## src/rtl/code_store_bank_pkg.sv

```systemverilog
// Shared definitions for the code store bank: FSM state encoding, default
// geometry and the code-width helper shared with the comparator.
package code_store_bank_pkg;

  typedef enum logic [1:0] {
    ST_IDLE    = 2'd0,
    ST_FIRST   = 2'd1,
    ST_CONFIRM = 2'd2
  } state_e;

  localparam int DEF_DIGITS  = 4;
  localparam int DEF_DIGIT_W = 4;
  localparam int DEF_SLOTS   = 4;
  localparam int DEF_SLOT_W  = 2;
  localparam int DEF_ROT     = 1;
  localparam int DEF_TIMEOUT = 1024;

  function automatic int code_width(int digits, int digit_w);
    return digits * digit_w;
  endfunction

endpackage

```

## src/rtl/code_store_bank_if.sv

```systemverilog
// Enrolment, clear and read-port signals between the keypad/comparator side
// (master) and the code store bank (slave).
interface code_store_bank_if #(
  parameter int CODE_W = code_store_bank_pkg::code_width(code_store_bank_pkg::DEF_DIGITS,
                                                         code_store_bank_pkg::DEF_DIGIT_W),
  parameter int SLOT_W = code_store_bank_pkg::DEF_SLOT_W,
  parameter int SLOTS  = code_store_bank_pkg::DEF_SLOTS
);
  logic              enroll_start;
  logic [SLOT_W-1:0] slot_sel;
  logic [CODE_W-1:0] code_in;
  logic              code_strobe;
  logic              clear_slot;
  logic [SLOT_W-1:0] rd_slot;
  logic [CODE_W-1:0] rd_code;
  logic              rd_valid;
  logic [SLOTS-1:0]  valid_mask;
  logic              busy;
  logic              done;
  logic              err_mismatch;
  logic              err_range;
  logic              err_timeout;

  modport master (
    output enroll_start, slot_sel, code_in, code_strobe, clear_slot, rd_slot,
    input  rd_code, rd_valid, valid_mask, busy, done, err_mismatch, err_range, err_timeout
  );

  modport slave (
    input  enroll_start, slot_sel, code_in, code_strobe, clear_slot, rd_slot,
    output rd_code, rd_valid, valid_mask, busy, done, err_mismatch, err_range, err_timeout
  );
endinterface

```

## src/rtl/code_scrambler.sv

```systemverilog
// Combinational plain-to-stored mapping: digit i moves to digit (i+ROT) mod DIGITS.
// Also used by the comparator to scramble candidate codes.
module code_scrambler
  import code_store_bank_pkg::*;
#(
  parameter int DIGITS  = DEF_DIGITS,
  parameter int DIGIT_W = DEF_DIGIT_W,
  parameter int ROT     = DEF_ROT
) (
  input  logic [DIGITS*DIGIT_W-1:0] code_i,
  output logic [DIGITS*DIGIT_W-1:0] code_o
);

  for (genvar i = 0; i < DIGITS; i++) begin : g_digit
    assign code_o[((i + ROT) % DIGITS)*DIGIT_W +: DIGIT_W] = code_i[i*DIGIT_W +: DIGIT_W];
  end

endmodule

```

## src/rtl/code_store_bank.sv

```systemverilog
// Bank of SLOTS scrambled code slots committed through an enrol-and-confirm FSM.
// Define ENROLL_TIMEOUT_EN to abort enrolment after TIMEOUT_CYCLES idle cycles.
module code_store_bank
  import code_store_bank_pkg::*;
#(
  parameter int DIGITS         = DEF_DIGITS,
  parameter int DIGIT_W        = DEF_DIGIT_W,
  parameter int SLOTS          = DEF_SLOTS,
  parameter int SLOT_W         = DEF_SLOT_W,
  parameter int SCRAMBLE_ROT   = DEF_ROT,
  parameter int TIMEOUT_CYCLES = DEF_TIMEOUT
) (
  input logic               clk,
  input logic               rst_n,
  code_store_bank_if.slave  bus
);

  localparam int CODE_W = code_width(DIGITS, DIGIT_W);

  if ((2 ** SLOT_W) < SLOTS || TIMEOUT_CYCLES < 1) begin : g_param_check
    $error("code_store_bank: SLOT_W too narrow for SLOTS or TIMEOUT_CYCLES < 1");
  end

  state_e            state_q, state_d;
  logic [SLOT_W-1:0] slot_q, slot_d;
  logic [CODE_W-1:0] first_q, first_d;
  logic [CODE_W-1:0] code_q [SLOTS];
  logic [SLOTS-1:0]  valid_q;
  logic [CODE_W-1:0] rd_code_q;
  logic              rd_valid_q;
  logic              done_q, done_d;
  logic              err_mm_q, err_mm_d;
  logic              err_rng_q, err_rng_d;
  logic              wr_en, clr_en;
  logic              sel_ok, rd_ok;
  logic [CODE_W-1:0] scr_code;

  assign sel_ok = (int'(bus.slot_sel) < SLOTS);
  assign rd_ok  = (int'(bus.rd_slot) < SLOTS);

  code_scrambler #(
    .DIGITS  (DIGITS),
    .DIGIT_W (DIGIT_W),
    .ROT     (SCRAMBLE_ROT)
  ) u_scrambler (
    .code_i (bus.code_in),
    .code_o (scr_code)
  );

`ifdef ENROLL_TIMEOUT_EN
  localparam int CNT_W = $clog2(TIMEOUT_CYCLES) + 1;

  logic [CNT_W-1:0] cnt_q, cnt_d;
  logic             expired;
  logic             err_to_q, err_to_d;

  assign expired = (cnt_q == CNT_W'(TIMEOUT_CYCLES - 1));

  // Restart on entry to FIRST and on every serviced strobe; idle holds zero.
  always_comb begin
    cnt_d = cnt_q + CNT_W'(1);
    if (state_q == ST_IDLE || state_d == ST_IDLE || bus.code_strobe) begin
      cnt_d = '0;
    end
  end

  always_ff @(posedge clk) begin
    if (!rst_n) begin
      cnt_q    <= '0;
      err_to_q <= 1'b0;
    end else begin
      cnt_q    <= cnt_d;
      err_to_q <= err_to_d;
    end
  end

  assign bus.err_timeout = err_to_q;
`else
  assign bus.err_timeout = 1'b0;
`endif

  always_comb begin
    state_d   = state_q;
    slot_d    = slot_q;
    first_d   = first_q;
    done_d    = 1'b0;
    err_mm_d  = 1'b0;
    err_rng_d = 1'b0;
    wr_en     = 1'b0;
    clr_en    = 1'b0;
`ifdef ENROLL_TIMEOUT_EN
    err_to_d  = 1'b0;
`endif
    unique case (state_q)
      ST_IDLE: begin
        if (bus.enroll_start) begin
          if (sel_ok) begin
            slot_d  = bus.slot_sel;
            state_d = ST_FIRST;
          end else begin
            err_rng_d = 1'b1;
          end
        end else if (bus.clear_slot) begin
          if (sel_ok) clr_en = 1'b1;
          else        err_rng_d = 1'b1;
        end
      end
      ST_FIRST: begin
        if (bus.code_strobe) begin
          first_d = bus.code_in;
          state_d = ST_CONFIRM;
        end
`ifdef ENROLL_TIMEOUT_EN
        else if (expired) begin
          err_to_d = 1'b1;
          state_d  = ST_IDLE;
        end
`endif
      end
      ST_CONFIRM: begin
        if (bus.code_strobe) begin
          state_d = ST_IDLE;
          if (bus.code_in == first_q) begin
            wr_en  = 1'b1;
            done_d = 1'b1;
          end else begin
            err_mm_d = 1'b1;
          end
        end
`ifdef ENROLL_TIMEOUT_EN
        else if (expired) begin
          err_to_d = 1'b1;
          state_d  = ST_IDLE;
        end
`endif
      end
      default: state_d = ST_IDLE;
    endcase
  end

  // Read samples pre-edge contents, so a same-edge write shows up one cycle later.
  always_ff @(posedge clk) begin
    if (!rst_n) begin
      state_q    <= ST_IDLE;
      slot_q     <= '0;
      first_q    <= '0;
      valid_q    <= '0;
      for (int i = 0; i < SLOTS; i++) code_q[i] <= '0;
      rd_code_q  <= '0;
      rd_valid_q <= 1'b0;
      done_q     <= 1'b0;
      err_mm_q   <= 1'b0;
      err_rng_q  <= 1'b0;
    end else begin
      state_q    <= state_d;
      slot_q     <= slot_d;
      first_q    <= first_d;
      rd_code_q  <= rd_ok ? code_q[bus.rd_slot] : '0;
      rd_valid_q <= rd_ok & valid_q[bus.rd_slot];
      done_q     <= done_d;
      err_mm_q   <= err_mm_d;
      err_rng_q  <= err_rng_d;
      if (wr_en) begin
        code_q[slot_q]  <= scr_code;
        valid_q[slot_q] <= 1'b1;
      end
      if (clr_en) begin
        code_q[bus.slot_sel]  <= '0;
        valid_q[bus.slot_sel] <= 1'b0;
      end
    end
  end

  assign bus.rd_code      = rd_code_q;
  assign bus.rd_valid     = rd_valid_q;
  assign bus.valid_mask   = valid_q;
  assign bus.busy         = (state_q != ST_IDLE);
  assign bus.done         = done_q;
  assign bus.err_mismatch = err_mm_q;
  assign bus.err_range    = err_rng_q;

endmodule
```

## src/flat_wrapper.sv

```systemverilog
// flat-port wrapper written by rule: the top's interface ports become plain ports
module code_store_bank_flat import code_store_bank_pkg::*;
#(
  parameter int DIGITS         = DEF_DIGITS,
  parameter int DIGIT_W        = DEF_DIGIT_W,
  parameter int SLOTS          = DEF_SLOTS,
  parameter int SLOT_W         = DEF_SLOT_W,
  parameter int SCRAMBLE_ROT   = DEF_ROT,
  parameter int TIMEOUT_CYCLES = DEF_TIMEOUT
)
  (clk, rst_n, bus_enroll_start, bus_slot_sel, bus_code_in, bus_code_strobe, bus_clear_slot, bus_rd_slot, bus_rd_code, bus_rd_valid, bus_valid_mask, bus_busy, bus_done, bus_err_mismatch, bus_err_range, bus_err_timeout);
  code_store_bank_if #(.SLOT_W(SLOT_W), .SLOTS(SLOTS)) bus_i ();
  input logic clk;
  input logic rst_n;
  input wire logic [$bits(bus_i.enroll_start)-1:0] bus_enroll_start;
  input wire logic [$bits(bus_i.slot_sel)-1:0] bus_slot_sel;
  input wire logic [$bits(bus_i.code_in)-1:0] bus_code_in;
  input wire logic [$bits(bus_i.code_strobe)-1:0] bus_code_strobe;
  input wire logic [$bits(bus_i.clear_slot)-1:0] bus_clear_slot;
  input wire logic [$bits(bus_i.rd_slot)-1:0] bus_rd_slot;
  output wire logic [$bits(bus_i.rd_code)-1:0] bus_rd_code;
  output wire logic [$bits(bus_i.rd_valid)-1:0] bus_rd_valid;
  output wire logic [$bits(bus_i.valid_mask)-1:0] bus_valid_mask;
  output wire logic [$bits(bus_i.busy)-1:0] bus_busy;
  output wire logic [$bits(bus_i.done)-1:0] bus_done;
  output wire logic [$bits(bus_i.err_mismatch)-1:0] bus_err_mismatch;
  output wire logic [$bits(bus_i.err_range)-1:0] bus_err_range;
  output wire logic [$bits(bus_i.err_timeout)-1:0] bus_err_timeout;
  assign bus_i.enroll_start = bus_enroll_start;
  assign bus_i.slot_sel = bus_slot_sel;
  assign bus_i.code_in = bus_code_in;
  assign bus_i.code_strobe = bus_code_strobe;
  assign bus_i.clear_slot = bus_clear_slot;
  assign bus_i.rd_slot = bus_rd_slot;
  assign bus_rd_code = bus_i.rd_code;
  assign bus_rd_valid = bus_i.rd_valid;
  assign bus_valid_mask = bus_i.valid_mask;
  assign bus_busy = bus_i.busy;
  assign bus_done = bus_i.done;
  assign bus_err_mismatch = bus_i.err_mismatch;
  assign bus_err_range = bus_i.err_range;
  assign bus_err_timeout = bus_i.err_timeout;
  code_store_bank #(.DIGITS(DIGITS), .DIGIT_W(DIGIT_W), .SLOTS(SLOTS), .SLOT_W(SLOT_W), .SCRAMBLE_ROT(SCRAMBLE_ROT), .TIMEOUT_CYCLES(TIMEOUT_CYCLES)) u_core (.clk(clk), .rst_n(rst_n), .bus(bus_i));
endmodule
```

## config.mk

```make
export PLATFORM = asap7
export DESIGN_NAME = code_store_bank_flat
export DESIGN_NICKNAME = d
export VERILOG_FILES = /design/src/rtl/code_store_bank_pkg.sv /design/src/rtl/code_store_bank_if.sv /design/src/rtl/code_scrambler.sv /design/src/rtl/code_store_bank.sv /design/src/flat_wrapper.sv
export SDC_FILE = /design/constraint.sdc
export NUM_CORES = 1
export LEC_CHECK = 0
export BUFFER_PORTS_ARGS = -buffer_cell BUFx3_ASAP7_75t_R
export CAP_MARGIN = 10
export CORE_MARGIN = 1
export CORE_UTILIZATION = 25
export CORNER = TC
export CTS_BUF_LIST = BUFx4_ASAP7_75t_R BUFx8_ASAP7_75t_R
export CTS_CLUSTER_DIAMETER = 20
export DETAILED_ROUTE_END_ITERATION = 10
export SYNTH_ARGS = -nofsm -noshare
export SYNTH_HDL_FRONTEND = slang
export SYNTH_SLANG_ARGS = --single-unit
```

## constraint.sdc

```tcl
# times in ps, capacitances in fF
create_clock -name clk -period 390 [get_ports clk]
set_clock_uncertainty 10 [all_clocks]
set_input_delay 58.5 -clock clk [delete_from_list [all_inputs] [get_ports clk]]
set_output_delay 58.5 -clock clk [all_outputs]
set_load 0.5 [all_outputs]
```

==> Word-level counts from Yosys, hierarchy flattened <==
Memory sizes are Yosys's and may differ from the RTL's. A register that Yosys moved wholly into a read port is not among the register bits.
Cells that the tools add are included.
{ "classes": {"n_lt_le_gt_ge": 5, "n_eq_ne": 6, "n_mux": 33, "bitwise": 3, "reduce_logical": 11} }
{ "ops": {"columns": ["operator", "n"], "rows": [
  ["$mux W16", 2],
  ["$reduce_or A16 Y1", 2],
  ["$mux W1", 19],
  ["$eq A16 B16 Y1", 1],
  ["$mux W4", 3],
  ["$mux W2", 5],
  ["$lt A2 B3 Y1 const B", 3],
  ["$ne A2 B2 Y1 const B", 3],
  ["$pmux W2 S3", 1],
  ["$reduce_and A3 Y1", 2],
  ["$and A4 B4 Y4", 1],
  ["$demux W1 S2", 2],
  ["$ge A2 B1 Y1 const B", 2],
  ["$not A4 Y4", 1],
  ["$or A4 B4 Y4", 1],
  ["$reduce_and A2 Y1", 2],
  ["$bmux W1 S2", 1],
  ["$eq A2 B1 Y1 const B", 1],
  ["$eq A2 B2 Y1 const B", 1],
  ["$logic_and A1 B1 Y1", 2],
  ["$logic_not A2 Y1", 1],
  ["$reduce_bool A2 Y1", 1],
  ["$logic_not A1 Y1", 1]
]} }
{ "word_totals": {"regBits": 27, "mem_bits_rw": 64, "inputBits": 25, "output_inout_bits": 26, "word_cells": 66, "mem_count": 1} }
{ "mem_list": {"columns": ["name", "depth", "word_bits", "read_ports", "rd_clocked_by_memory_dff", "write_ports", "line_no", "rtl"], "rows": [
  ["u_core.code_q", 4, 16, 1, 1, 4, "code_store_bank.sv:27", "logic [CODE_W-1:0] code_q [SLOTS];"]
]} }

==> Logic depth before layout (Yosys ltp) <==
Gate-level depths: netlist (run 1).
{ "depth": {"word_depth": 10, "mapped_depth": 9} }

==> By module <==
From an unflattened synthesis (run 1), not the netlist that was laid out.
{ "hier_totals": {"hier_cells": 549, "hier_area_um2": 71.617} }
{ "by_module_without_submodules": {"columns": ["module", "n_inst", "cells_each", "area_per_inst_um2", "seq_area_each_um2"], "rows": [
  ["code_store_bank", 1, 533, 70.451, 31.201],
  ["code_scrambler", 1, 16, 1.166, 0.000]
]} }

==> Worst setup path after synthesis (run 1) <==
OpenSTA, ideal clock, no wires.
{ "synth_timing": {"kind": "register -> register", "startpoint": "reg u_core.first_q[14]", "endpoint": "mem u_core.code_q[3][10] (netlist name)", "setup_ps": 21.3, "t_arrival_ps": 329.0, "t_required_ps": 358.7, "setup_slack_ps": 29.6, "stages_incl_launch_ff": 9, "path_buffers": 1, "cell_sequence": "DFFHQNx1 > XNOR2x1 > OR4x1 > OR2x2 > OR3x2 > INVx3 > AOI211x1 > BUFx6f > OAI21x1"} }
{ "synth_rtl": {"columns": ["element", "line_no", "rtl"], "rows": [
  ["from (decl)", "code_store_bank.sv:26", "logic [CODE_W-1:0] first_q, first_d;"],
  ["from (signal assigned)", "code_store_bank.sv:157", "first_q <= first_d;"],
  ["to (decl)", "code_store_bank.sv:27", null]
]} }

==> metrics.log, run 1 <==
INFO  metric yosys.cell_count.top_type = DFFHQNx1
INFO  metric tritoncts_num_sinks = 107
INFO  metric die_area = 374 um2
INFO  metric timing.critical_path.fanout_max = 33
INFO  metric core_area = 294 um2
INFO  metric synth.ff_latch_count = 107
INFO  metric synthToLayoutAreaGrowth = 9.70%
INFO  metric cts_root_buffer = BUFx4
INFO  metric detail_route.iter0.violations = 106
INFO  metric clk_pin_slew = 31 ps
INFO  metric synth_commonest_cells = DFFHQNx1, INVx1, NAND2x1
INFO  metric m4WireLength = 114 um
INFO  metric antennaDiodeCount = 0
INFO  metric yosysSeqAreaShare = 41.5%
INFO  metric rsz_0062_raised_after_global_routing = false
INFO  metric post_synth_inst_count = 600
INFO  metric m3_wirelength = 747 um
INFO  metric drt-m2-wl = 690 um
INFO  metric synth-async-reset-ratio = 0%
INFO  metric synth_top_area_cell = DFFHQNx1
INFO  metric grt_util_all_layers = 5.37%
INFO  metric vdd.ir_drop.worst = 0.00188 V
INFO  metric max-cap-violations = 0
INFO  metric fin_nets = 654
INFO  metric timing.final.crit_period = 352 ps
INFO  metric boundary_pin_count = 51
INFO  metric placement.io_buffers = 48
INFO  metric die_h = 19.3 um
INFO  metric slowest_stage = DFFHQNx1
INFO  metric totalNegativeSetupSlack = 0 ps
INFO  metric clockBufferDepth = 2
INFO  metric die_w = 19.3 um
INFO  metric worstSkewPairLatency = 69 ps
INFO  metric start_kind = flip-flop
INFO  metric tritoncts = built
INFO  metric cts-buffers-inserted = 9
INFO  metric grt_start_max_net_pins = 69
INFO  metric final-max-slew-violation-count = 0
INFO  metric drive_above_1_share = 31.5%
INFO  metric setup.worst_path.end_class = flip-flop
INFO  metric vias = 5,040
INFO  metric first_global_vias = 4,598
INFO  metric power_per_cell_area = 6910 nW/um2
INFO  metric static-leakage-power = 76.5 nW
INFO  metric mappedNetlistArea = 75.2 um2
INFO  metric arrival_time_at_the_worst_endpoint = 400 ps
INFO  metric fin_crit_sh = 90.3%
INFO  metric crit_required = 437 ps
INFO  metric synth.distinct_cells = 27
INFO  metric fmax = 2.84 GHz
INFO  metric netlist_top_cells_area = DFFHQNx1, OA211x2, NAND2x1
INFO  metric slew_at_the_pin_with_the_worst_max_slew_slack = 216 ps
INFO  metric grt.overflow.total = 0
INFO  metric cp.buffers_inverters = 2
INFO  metric slowest_delay = 65 ps
INFO  metric slew-limit-headroom = 32.4%
INFO  metric dpl.hpwl = 1.07 mm
INFO  metric fill_cells = 1,338
INFO  metric post_layout_nonfiller_instances = 760
INFO  metric average_wire_length_per_cell_after_detail_routing = 2.11 um
INFO  metric gpl.final_weighted_congestion = 0.547
INFO  metric ctsHtreeMaxLevel = 3
INFO  metric drt-pass1-iter-count = 4
INFO  metric synth_flop_cell = DFFHQNx1
INFO  metric grt_pass1_wl = 2.47 mm
INFO  metric cp_cell_sequence = XNOR2x1 -> OR4x1 -> OR2x2 -> OR3x2 -> INVx3 -> BUFx6f -> AND3x1 -> AO21x1
INFO  metric place_inst = 743
INFO  metric hold_violations = 0
INFO  metric netlist.area_leader.share = 41.5%
INFO  metric wl = 1.60 mm
INFO  metric synthesis.area_per_instance = 0.125 um2
INFO  metric cp_top_family = simple AND/OR/NAND/NOR gates
INFO  metric drcViolationCount = 0
INFO  metric critical_path_class = reg2reg
INFO  metric tightest_hold_check_type = in2reg
INFO  metric rows = 63
INFO  metric synth-warning-count = 1
INFO  metric initial_core_util = 25.6%
INFO  metric setup-violations-final = 0
INFO  metric status = completed
INFO  metric route.antenna.remaining_nets = 0
INFO  metric routed_vias_inst = 6.63
cell usage in the layout (no fill, tap or decap), types with 2 or more instances in the layout:
| cell | instances |
|---|---|
| INVx4 | 2 |
| OR2x2 | 3 |
| AOI21x1 | 3 |
| TIELOx1 | 2 |
| OAI21x1 | 16 |
| XNOR2x1 | 16 |
| BUFx3 | 61 |
| AND4x1 | 20 |
| DFFHQNx1 | 107 |
| AO21x1 | 51 |
| OR4x1 | 4 |
| OR5x1 | 17 |
| INVx1 | 82 |
| NOR2x1 | 17 |
| OR3x1 | 3 |
| INVx2 | 4 |
| AND3x1 | 33 |
| NAND2x1 | 60 |
| OA21x2 | 20 |
| BUFx4 | 9 |
| OA211x2 | 57 |
| AND2x2 | 37 |
layer usage:
metal	up-vias	part of all wire (%)	track usage [%]
M1	2059	-	-
M2	2734	43	12.8
M3	204	47	10.2
M4	43	7.1	1.59
M5	0	3.2	1.77
M6	0	0	0
M7	-	0	0
what timing repair did:
item / CTS / global route
hold buffers: 1 / 0
setup buffers: 0 / 0
endpoints found under the hold margin: 1 / 0
resized for setup: 0 / 0
area by class of cell:
cell class | count | area (um2) | share of cell area, %
well taps | 126 | 3.67 | 4.45
clock buffers | 9 | 0.919 | 1.11
tie cells | 2 | 0.0875 | 0.106
multi-input cells | 363 | 36.9 | 44.7
inverters | 83 | 3.66 | 4.44
flip-flops and latches | 107 | 31.2 | 37.8
clock inverters | 7 | 0.525 | 0.636
repair buffers | 63 | 5.55 | 6.74
logic make-up (layout without fill, tap and decap cells):
logic type | after synthesis | after routing | share of synthesized area (%)
other | 1 | 2 | 0.0582
AO/OA/AOI/OAI | 151 | 151 | 21.3
AND/OR/NAND/NOR | 196 | 196 | 24.0
buffers and inverters | 129 | 162 | 9.42
flip-flops | 107 | 107 | 41.5
XOR/XNOR | 16 | 16 | 3.72
state kept, by name, indices dropped and copies added, names as in the netlist:
| name | cells |
|---|---|
| u_core.bus.done | 1 |
| u_core.bus.rd_valid | 1 |
| u_core.code_q | 64 |
| u_core.bus.valid_mask | 4 |
| u_core.first_q | 16 |
| u_core.state_q | 2 |
| u_core.bus.rd_code | 16 |
| u_core.bus.err_mismatch | 1 |
| u_core.slot_q | 2 |
final timing paths:
path | start | slack [ps] | depth (start not counted) | endpoint
setup / recovery | u_core.first_q[14]$_SDFFE_PN0P_ | 38 | 8 | u_core.code_q[1][11]$_SDFFCE_PN0P_
hold / removal | bus_code_in[10] | 12 | 2 | u_core.first_q[10]$_SDFFE_PN0P_
setup reg to reg | u_core.first_q[14]$_SDFFE_PN0P_ | 38 | 8 | u_core.code_q[1][11]$_SDFFCE_PN0P_
hold reg to reg | u_core.code_q[3][7]$_DFFE_PP_ | 42 | 1 | u_core.code_q[3][7]$_DFFE_PP_
power breakdown:
| group | total (mW) | internal (mW) | switching [mW] |
|---|---|---|---|
| Sequential | 0.335 | 0.330 | 0.00500 |
| Clock | 0.162 | 0.0490 | 0.113 |
| Combinational | 0.0719 | 0.0315 | 0.0404 |
| Total | 0.570 | 0.411 | 0.159 |
metrics by stage:
step,util [%],cell area [um2],hold slack [ps],worst slack [ps],power (mW)
after floorplan,-,75.2,42.1,29.6,0.401
after global placement,27.5,81.0,43.3,24.6,0.422
after detailed placement,27.5,81.0,43.5,21.2,0.422
after CTS,28.1,82.5,9.16,40.5,0.574
after global routing,28.1,82.5,6.24,26.5,0.588
final,28.1,82.5,12.2,37.7,0.570
Power figures use the tool's default switching activity.
==> run 2, diff against run 1 <==
--- a/config.mk
+++ b/config.mk
@@ -13,6 +13,7 @@
 export CTS_BUF_LIST = BUFx4_ASAP7_75t_R BUFx8_ASAP7_75t_R
 export CTS_CLUSTER_DIAMETER = 20
 export DETAILED_ROUTE_END_ITERATION = 10
+export PLACE_DENSITY = 0.43
 export SYNTH_ARGS = -nofsm -noshare
 export SYNTH_HDL_FRONTEND = slang
 export SYNTH_SLANG_ARGS = --single-unit
==> run 2 against run 1 <==
  * Clock power is 7% higher
  * Count of clock-buffer cells in the layout stayed put
  * Largest cell class unchanged
  * Worst setup slack better by 3.8 ps
  * Die area stayed put
  * Total power is 2.3% higher
  * Sequential power hardly changed
==> metrics.log, run 2 (synthesis results as in run 1) <==
INFO  metric busiest_layer = M2 (unchanged)
INFO  metric grt_use_m2 = 14.9% (was 12.8%)
INFO  metric rsz_0062_raised_after_global_routing = false (unchanged)
INFO  metric vias = 5,249 (was 5,040)
INFO  metric worst_r2r_startpoint = u_core.first_q[10]$_SDFFE_PN0P_ (was u_core.first_q[14]$_SDFFE_PN0P_)
INFO  metric drive_above_1_share = 32.1% (was 31.5%)
INFO  metric place_inst = 748 (was 743)
INFO  metric cts_root_buffer = BUFx4 (unchanged)
INFO  metric die_h = 19.3 um (unchanged)
INFO  metric setup.worst_path.end_class = flip-flop (unchanged)
INFO  metric grt_use_m3 = 11.0% (was 10.2%)
INFO  metric grt_pass1_wl = 2.70 mm (was 2.47 mm)
INFO  metric detail_route.iter0.violations = 84 (was 106)
INFO  metric final-max-slew-violation-count = 0 (unchanged)
INFO  metric fin_crit_sh = 89.4% (was 90.3%)
INFO  metric ff2ff_path_depth = 8 (unchanged)
INFO  metric boundary_pin_count = 51 (unchanged)
INFO  metric grt_util_all_layers = 5.94% (was 5.37%)
INFO  metric critical_path_class = reg2reg (unchanged)
INFO  metric cts-buffers-inserted = 9 (unchanged)
INFO  metric static-leakage-power = 77.7 nW (was 76.5 nW)
INFO  metric detailed_place.area = 81.6 um2 (was 81.0 um2)
INFO  metric post-cts-setup-buffers = 0 (unchanged)
INFO  metric power.combinational.fraction = 12.7% (was 12.6%)
INFO  metric postLayoutCellArea = 83.2 um2 (was 82.5 um2)
INFO  metric hold_violations = 0 (unchanged)
INFO  metric grt_start_max_net_pins = 42 (was 69)
INFO  metric post_layout_nonfiller_instances = 765 (was 760)
INFO  metric m4_usage = 1.60% (was 1.59%)
INFO  metric fin_nets = 659 (was 654)
INFO  metric core_area = 294 um2 (unchanged)
INFO  metric setup-violations-final = 0 (unchanged)
INFO  metric tightest_hold_check_type = in2reg (unchanged)
INFO  metric clock_power_share = 29.7% (was 28.5%)
INFO  metric slew_at_the_pin_with_the_worst_max_slew_slack = 124 ps (was 216 ps)
INFO  metric ctsHtreeMaxLevel = 3 (unchanged)
INFO  metric routed_vias_inst = 6.86 (was 6.63)
INFO  metric die_area = 374 um2 (unchanged)
INFO  metric drcViolationCount = 0 (unchanged)
INFO  metric swShare = 28.9% (was 27.9%)
INFO  metric wl = 1.80 mm (was 1.60 mm)
INFO  metric die_w = 19.3 um (unchanged)
INFO  metric totalPowerFinal = 583 uW (was 570 uW)
INFO  metric crit_required = 434 ps (was 437 ps)
INFO  metric final_common_cell = DFFHQNx1 (unchanged)
INFO  metric clk_pin_slew = 35 ps (was 31 ps)
INFO  metric intPower = 414 uW (was 411 uW)
INFO  metric placement.io_buffers = 48 (unchanged)
INFO  metric synthToLayoutAreaGrowth = 10.7% (was 9.70%)
INFO  metric timing.critical_path.fanout_max = 16 (was 33)
INFO  metric timing.final.crit_period = 348 ps (was 352 ps)
INFO  metric tritoncts_num_sinks = 107 (unchanged)
INFO  metric drt-pass1-iter-count = 4 (unchanged)
INFO  metric ff2ff_setup_slack = 42 ps (was 38 ps)
INFO  metric crit-reg2reg-capture = u_core.code_q[3][8]$_DFFE_PP_ (was u_core.code_q[1][11]$_SDFFCE_PN0P_)
INFO  metric arrival_time_at_the_worst_endpoint = 393 ps (was 400 ps)
INFO  metric min-delay-start = bus_code_in[8] (was bus_code_in[10])
INFO  metric worstSkewPairLatency = 71 ps (was 69 ps)
INFO  metric slew-limit-headroom = 61.2% (was 32.4%)
INFO  metric fmax = 2.87 GHz (was 2.84 GHz)
INFO  metric mostFrequentLayoutCells = DFFHQNx1, INVx1, BUFx3 (unchanged)
INFO  metric status = completed (unchanged)
INFO  metric average_wire_length_per_cell_after_detail_routing = 2.36 um (was 2.11 um)
INFO  metric start_kind = flip-flop (unchanged)
INFO  metric netSwitchingPower = 169 uW (was 159 uW)
INFO  metric largest_register_ff_count = 64 (unchanged)
INFO  metric tritoncts = built (unchanged)
INFO  metric first_global_vias = 4,740 (was 4,598)
INFO  metric initial_core_util = 25.6% (unchanged)
INFO  metric seq_power_share = 57.6% (was 58.9%)
INFO  metric vdd.ir_drop.worst = 0.00175 V (was 0.00188 V)
INFO  metric totalNegativeSetupSlack = 0 ps (unchanged)
INFO  metric clockBufferDepth = 2 (unchanged)
INFO  metric grt.overflow.total = 0 (unchanged)
INFO  metric max-cap-violations = 0 (unchanged)
INFO  metric route.antenna.remaining_nets = 0 (unchanged)
INFO  metric registers.top_by_ff_count = u_core.code_q (unchanged)
INFO  metric min_delay_path_depth = 2 (unchanged)
INFO  metric rows = 63 (unchanged)
INFO  metric dpl.hpwl = 1.22 mm (was 1.07 mm)
INFO  metric timing.hold.worst_endpoint = u_core.first_q[8]$_SDFFE_PN0P_ (was u_core.first_q[10]$_SDFFE_PN0P_)
INFO  metric power_per_cell_area = 7000 nW/um2 (was 6910 nW/um2)
INFO  metric antennaDiodeCount = 0 (unchanged)
INFO  metric gpl.final_weighted_congestion = 0.538 (was 0.547)
[run 2: cell count changes in the layout (fill, tap and decap cells not counted)]
cell    previous run  this run
BUFx3             61        64
INVx2              4         2
INVx4              2         0
INVx6              1         3
BUFx10             0         1
BUFx6f             1         2
INVx3              1         2
INVx5              0         1
[run 2: how the worst max path moves through the flow]
stage,start,endpoint,slack [ps],cells after the start
6_report,u_core.first_q[10]$_SDFFE_PN0P_,u_core.code_q[3][8]$_DFFE_PP_,42,8
5_1_grt,u_core.first_q[10]$_SDFFE_PN0P_,u_core.code_q[3][11]$_DFFE_PP_,26,8
4_1_cts,u_core.first_q[7]$_SDFFE_PN0P_,u_core.code_q[1][9]$_SDFFCE_PN0P_,40,6
3_5_place_dp,bus_code_in[3],u_core.code_q[3][8]$_DFFE_PP_,28,9
3_3_place_gp,bus_code_in[3],u_core.code_q[3][7]$_DFFE_PP_,31,9
2_1_floorplan,u_core.first_q[14]$_SDFFE_PN0P_,u_core.code_q[3][10]$_DFFE_PP_,30,8
[run 2: what timing repair did]
item,4_1_cts,5_1_grt
hold endpoints to repair,1,0
gates resized for setup,0,0
hold buffers,1,0
[run 2: area by class of cell]
cell class	instances	area, um2
inverters	83	3.66
clock inverters	7	0.642
fillers	1333	211
well taps	126	3.67
tie cells	2	0.0875
flip-flops and latches	107	31.2
multi-input cells	363	36.9
clock buffers	9	0.919
repair buffers	68	6.17
[run 2: stage by stage]
| stage | util, % | setup WS, ps | hold WS [ps] |
|---|---|---|---|
| after floorplan | - | 29.6 | 42.1 |
| after global placement | 27.8 | 30.6 | 43.2 |
| after detailed placement | 27.8 | 28.0 | 43.9 |
| after CTS | 28.3 | 39.8 | 9.16 |
| after global routing | 28.3 | 26.3 | 5.59 |
| final | 28.3 | 41.5 | 9.34 |
[run 2: worst max-delay path, stage by stage, from the launching register on]
cell	delay, ps
DFFHQNx1	66
XNOR2x1	29
OR4x1	47
OR2x2	33
OR3x2	42
INVx3	18
AOI211x1	20
BUFx3	40
OAI21x1	19
[run 2: power groups by stage]
stage          logic (mW)  clock network (mW)  registers, mW
2_1_floorplan      0.0519                   0          0.350
3_3_place_gp       0.0743                   0          0.350
3_5_place_dp       0.0747                   0          0.350
4_1_cts            0.0751               0.176          0.336
5_1_grt            0.0785               0.185          0.336
6_report           0.0739               0.173          0.336
[run 2: routing by layer]
layer	vias up	routed length [um]
M4	46	132
M5	0	44
M1	2071	-
M6	0	0
M7	-	0
M3	256	808
M2	2876	819
==> run 3, diff against run 2 <==
--- a/config.mk
+++ b/config.mk
@@ -8,12 +8,12 @@
 export BUFFER_PORTS_ARGS = -buffer_cell BUFx3_ASAP7_75t_R
 export CAP_MARGIN = 10
 export CORE_MARGIN = 1
-export CORE_UTILIZATION = 25
+export CORE_UTILIZATION = 55
 export CORNER = TC
 export CTS_BUF_LIST = BUFx4_ASAP7_75t_R BUFx8_ASAP7_75t_R
 export CTS_CLUSTER_DIAMETER = 20
 export DETAILED_ROUTE_END_ITERATION = 10
-export PLACE_DENSITY = 0.43
+export PLACE_DENSITY_LB_ADDON = 0.1
 export SYNTH_ARGS = -nofsm -noshare
 export SYNTH_HDL_FRONTEND = slang
 export SYNTH_SLANG_ARGS = --single-unit
==> constraint.sdc (replaced) <==
# times in ps, capacitances in fF
create_clock -name clk -period 390 [get_ports clk]
set_clock_uncertainty 10 [all_clocks]
set_input_delay 58.5 -clock clk [delete_from_list [all_inputs] [get_ports clk]]
set_output_delay 58.5 -clock clk [all_outputs]
set_load 1 [all_outputs]
==> run 3 against run 2 <==
  * Register-to-register slack lost 13 ps
  * Via count shrank 1.3%
  * Utilization grew 32 points
  * Count of clock-buffer cells in the layout grew 1
==> metrics.log, run 3 (synthesis results as in run 1) <==
INFO  metric fin_nets = 653 (was 659)
INFO  metric max-cap-violations = 0 (unchanged)
INFO  metric postLayoutCellArea = 81.1 um2 (was 83.2 um2)
INFO  metric cp.buffers_inverters = 1 (was 2)
INFO  metric die_w = 13.7 um (was 19.3 um)
INFO  metric fmax = 2.77 GHz (was 2.87 GHz)
INFO  metric grt.overflow.total = 0 (unchanged)
INFO  metric crit-reg2reg-capture = u_core.code_q[0][14]$_SDFFCE_PN0P_ (was u_core.code_q[3][8]$_DFFE_PP_)
INFO  metric slew_at_the_pin_with_the_worst_max_slew_slack = 203 ps (was 124 ps)
INFO  metric totalPowerFinal = 558 uW (was 583 uW)
INFO  metric antennaDiodeCount = 0 (unchanged)
INFO  metric cts-buffers-inserted = 9 (unchanged)
INFO  metric worstSkewPairLatency = 68 ps (was 71 ps)
INFO  metric clk_pin_slew = 29 ps (was 35 ps)
INFO  metric timing.final.ws_setup = 28.9 ps (was 41.5 ps)
INFO  metric timing.hold.worst_endpoint = u_core.state_q[1]$_SDFFE_PN0P_ (was u_core.first_q[8]$_SDFFE_PN0P_)
INFO  metric tightest_hold_check_type = in2reg (unchanged)
INFO  metric m4WireLength = 137 um (was 132 um)
INFO  metric core_area = 135 um2 (was 294 um2)
INFO  metric final_common_cell = DFFHQNx1 (unchanged)
INFO  metric seq_power_share = 60.2% (was 57.6%)
INFO  metric swShare = 26.3% (was 28.9%)
INFO  metric cts_root_buffer = BUFx4 (unchanged)
INFO  metric first_global_vias = 4,777 (was 4,740)
INFO  metric post-cts-setup-buffers = 0 (unchanged)
INFO  metric drive_above_1_share = 31.2% (was 32.1%)
INFO  metric timing.critical_path.fanout_max = 20 (was 16)
INFO  metric min_delay_path_depth = 3 (was 2)
INFO  metric drt-m2-wl = 604 um (was 819 um)
INFO  metric placement.io_buffers = 48 (unchanged)
INFO  metric dpl.hpwl = 951 um (was 1.22 mm)
INFO  metric tritoncts_num_sinks = 107 (unchanged)
INFO  metric die_area = 187 um2 (was 374 um2)
INFO  metric initial_core_util = 55.5% (was 25.6%)
INFO  metric setup-violations-final = 0 (unchanged)
INFO  metric routed.top_layer = M5 (unchanged)
INFO  metric slew-limit-headroom = 36.5% (was 61.2%)
INFO  metric largest_register_ff_count = 64 (unchanged)
INFO  metric postCtsHoldBufs = 0 (was 1)
INFO  metric cp_top_family = simple AND/OR/NAND/NOR gates (unchanged)
INFO  metric drt-pass1-iter-count = 4 (unchanged)
INFO  metric post_cts_resize_count = 0 (unchanged)
INFO  metric average_wire_length_per_cell_after_detail_routing = 2.04 um (was 2.36 um)
INFO  metric grt_pass1_wl = 2.33 mm (was 2.70 mm)
INFO  metric totalNegativeSetupSlack = 0 ps (unchanged)
INFO  metric final-max-slew-violation-count = 0 (unchanged)
INFO  metric netSwitchingPower = 146 uW (was 169 uW)
INFO  metric setup.worst_path.end_class = flip-flop (unchanged)
INFO  metric slowest_delay = 66 ps (about the same)
INFO  metric start_kind = flip-flop (unchanged)
INFO  metric power.combinational.fraction = 12.9% (was 12.7%)
INFO  metric post_layout_nonfiller_instances = 717 (was 765)
INFO  metric critical_path_class = reg2reg (unchanged)
INFO  metric hold_violations = 0 (unchanged)
INFO  metric die_h = 13.7 um (was 19.3 um)
INFO  metric wl = 1.46 mm (was 1.80 mm)
INFO  metric min-delay-start = bus_code_strobe (was bus_code_in[8])
INFO  metric pre_cts_slack = 16.5 ps (was 28.0 ps)
INFO  metric ff2ff_path_depth = 7 (was 8)
INFO  metric rsz_0062_raised_after_global_routing = false (unchanged)
INFO  metric place_inst = 703 (was 748)
INFO  metric slowest_stage = DFFHQNx1 (unchanged)
INFO  metric clockBufferDepth = 2 (unchanged)
INFO  metric drcViolationCount = 0 (unchanged)
INFO  metric fin_crit_sh = 92.6% (was 89.4%)
INFO  metric vdd.ir_drop.worst = 0.00300 V (was 0.00175 V)
INFO  metric arrival_time_at_the_worst_endpoint = 415 ps (was 393 ps)
INFO  metric tritoncts = built (unchanged)
INFO  metric grt_start_max_net_pins = 69 (was 42)
INFO  metric power_per_cell_area = 6880 nW/um2 (was 7000 nW/um2)
INFO  metric mostFrequentLayoutCells = DFFHQNx1, INVx1, BUFx3 (unchanged)
INFO  metric ff2ff_setup_slack = 29 ps (was 42 ps)
INFO  metric route.antenna.remaining_nets = 0 (unchanged)
INFO  metric intPower = 411 uW (was 414 uW)
INFO  metric detail_route.iter0.violations = 144 (was 84)
INFO  metric rows = 43 (was 63)
INFO  metric ctsHtreeMaxLevel = 3 (unchanged)
INFO  metric registers.top_by_ff_count = u_core.code_q (unchanged)
INFO  metric detailed_place.area = 79.8 um2 (was 81.6 um2)
INFO  metric timing.final.crit_period = 361 ps (was 348 ps)
INFO  metric boundary_pin_count = 51 (unchanged)
INFO  metric finalCoreUtilization = 59.9% (was 28.3%)
INFO  metric m3_wirelength = 676 um (was 808 um)
INFO  metric static-leakage-power = 76.1 nW (was 77.7 nW)
INFO  metric worst_r2r_startpoint = u_core.first_q[7]$_SDFFE_PN0P_ (was u_core.first_q[10]$_SDFFE_PN0P_)
INFO  metric status = completed (unchanged)
INFO  metric cp_cell_sequence = XNOR2x1 -> OR4x1 -> OR2x2 -> OR3x2 -> INVx3 -> AOI21x1 -> AO21x1 (was XNOR2x1 -> OR4x1 -> OR2x2 -> OR3x2 -> INVx3 -> AOI211x1 -> BUFx3 -> OAI21x1)
INFO  metric routed_vias_inst = 7.22 (was 6.86)
INFO  metric holdWs = 7.27 ps (was 9.34 ps)
INFO  metric grt_util_all_layers = 9.62% (was 5.94%)
INFO  metric crit_required = 444 ps (was 434 ps)
INFO  metric synthToLayoutAreaGrowth = 7.80% (was 10.7%)
INFO  metric gpl.final_weighted_congestion = 0.549 (was 0.538)
INFO  metric clock_power_share = 26.9% (was 29.7%)
INFO  metric vias = 5,179 (was 5,249)
run 3: layout make-up:
cell class	instances	area [um2]
Clock buffer	10	1.02
Clock inverter	4	0.233
Fill cell	714	54.4
Inverter	83	3.66
Multi-Input combinational cell	363	36.9
Sequential cell	107	31.2
Tap cell	86	2.51
Tie cell	2	0.0875
Timing Repair Buffer	62	5.48
run 3: worst max-delay path by stage:
stage,startpoint,to,cells past startpoint
floorplan,u_core.first_q[14]$_SDFFE_PN0P_,u_core.code_q[3][10]$_DFFE_PP_,8
global placement,bus_code_in[3],u_core.code_q[3][6]$_DFFE_PP_,9
detailed placement,bus_code_in[3],u_core.code_q[3][10]$_DFFE_PP_,9
CTS,u_core.first_q[7]$_SDFFE_PN0P_,u_core.code_q[0][14]$_SDFFCE_PN0P_,7
global route,u_core.first_q[7]$_SDFFE_PN0P_,u_core.code_q[0][14]$_SDFFCE_PN0P_,7
finish,u_core.first_q[7]$_SDFFE_PN0P_,u_core.code_q[0][14]$_SDFFCE_PN0P_,7
run 3: worst min-delay path, stage by stage:
cell and delay, ps:
BUFx3 14, OR3x1 17, AOI21x1 9
run 3: per-layer routing:
layer / vias up / GRT usage [%]
M1: 2062 / -
M2: 2766 / 23.1
M3: 305 / 18.4
M4: 46 / 2.31
M5: 0 / 3.28
M6: 0 / 0
M7: - / 0
run 3: power by group through the flow:
stage / Clock [mW] / Sequential, mW / Combinational, mW
after global routing: 0.159 / 0.336 / 0.0756
after detailed placement: 0 / 0.350 / 0.0716
final: 0.150 / 0.336 / 0.0719
after CTS: 0.151 / 0.336 / 0.0719
after global placement: 0 / 0.350 / 0.0711
after floorplan: 0 / 0.350 / 0.0526
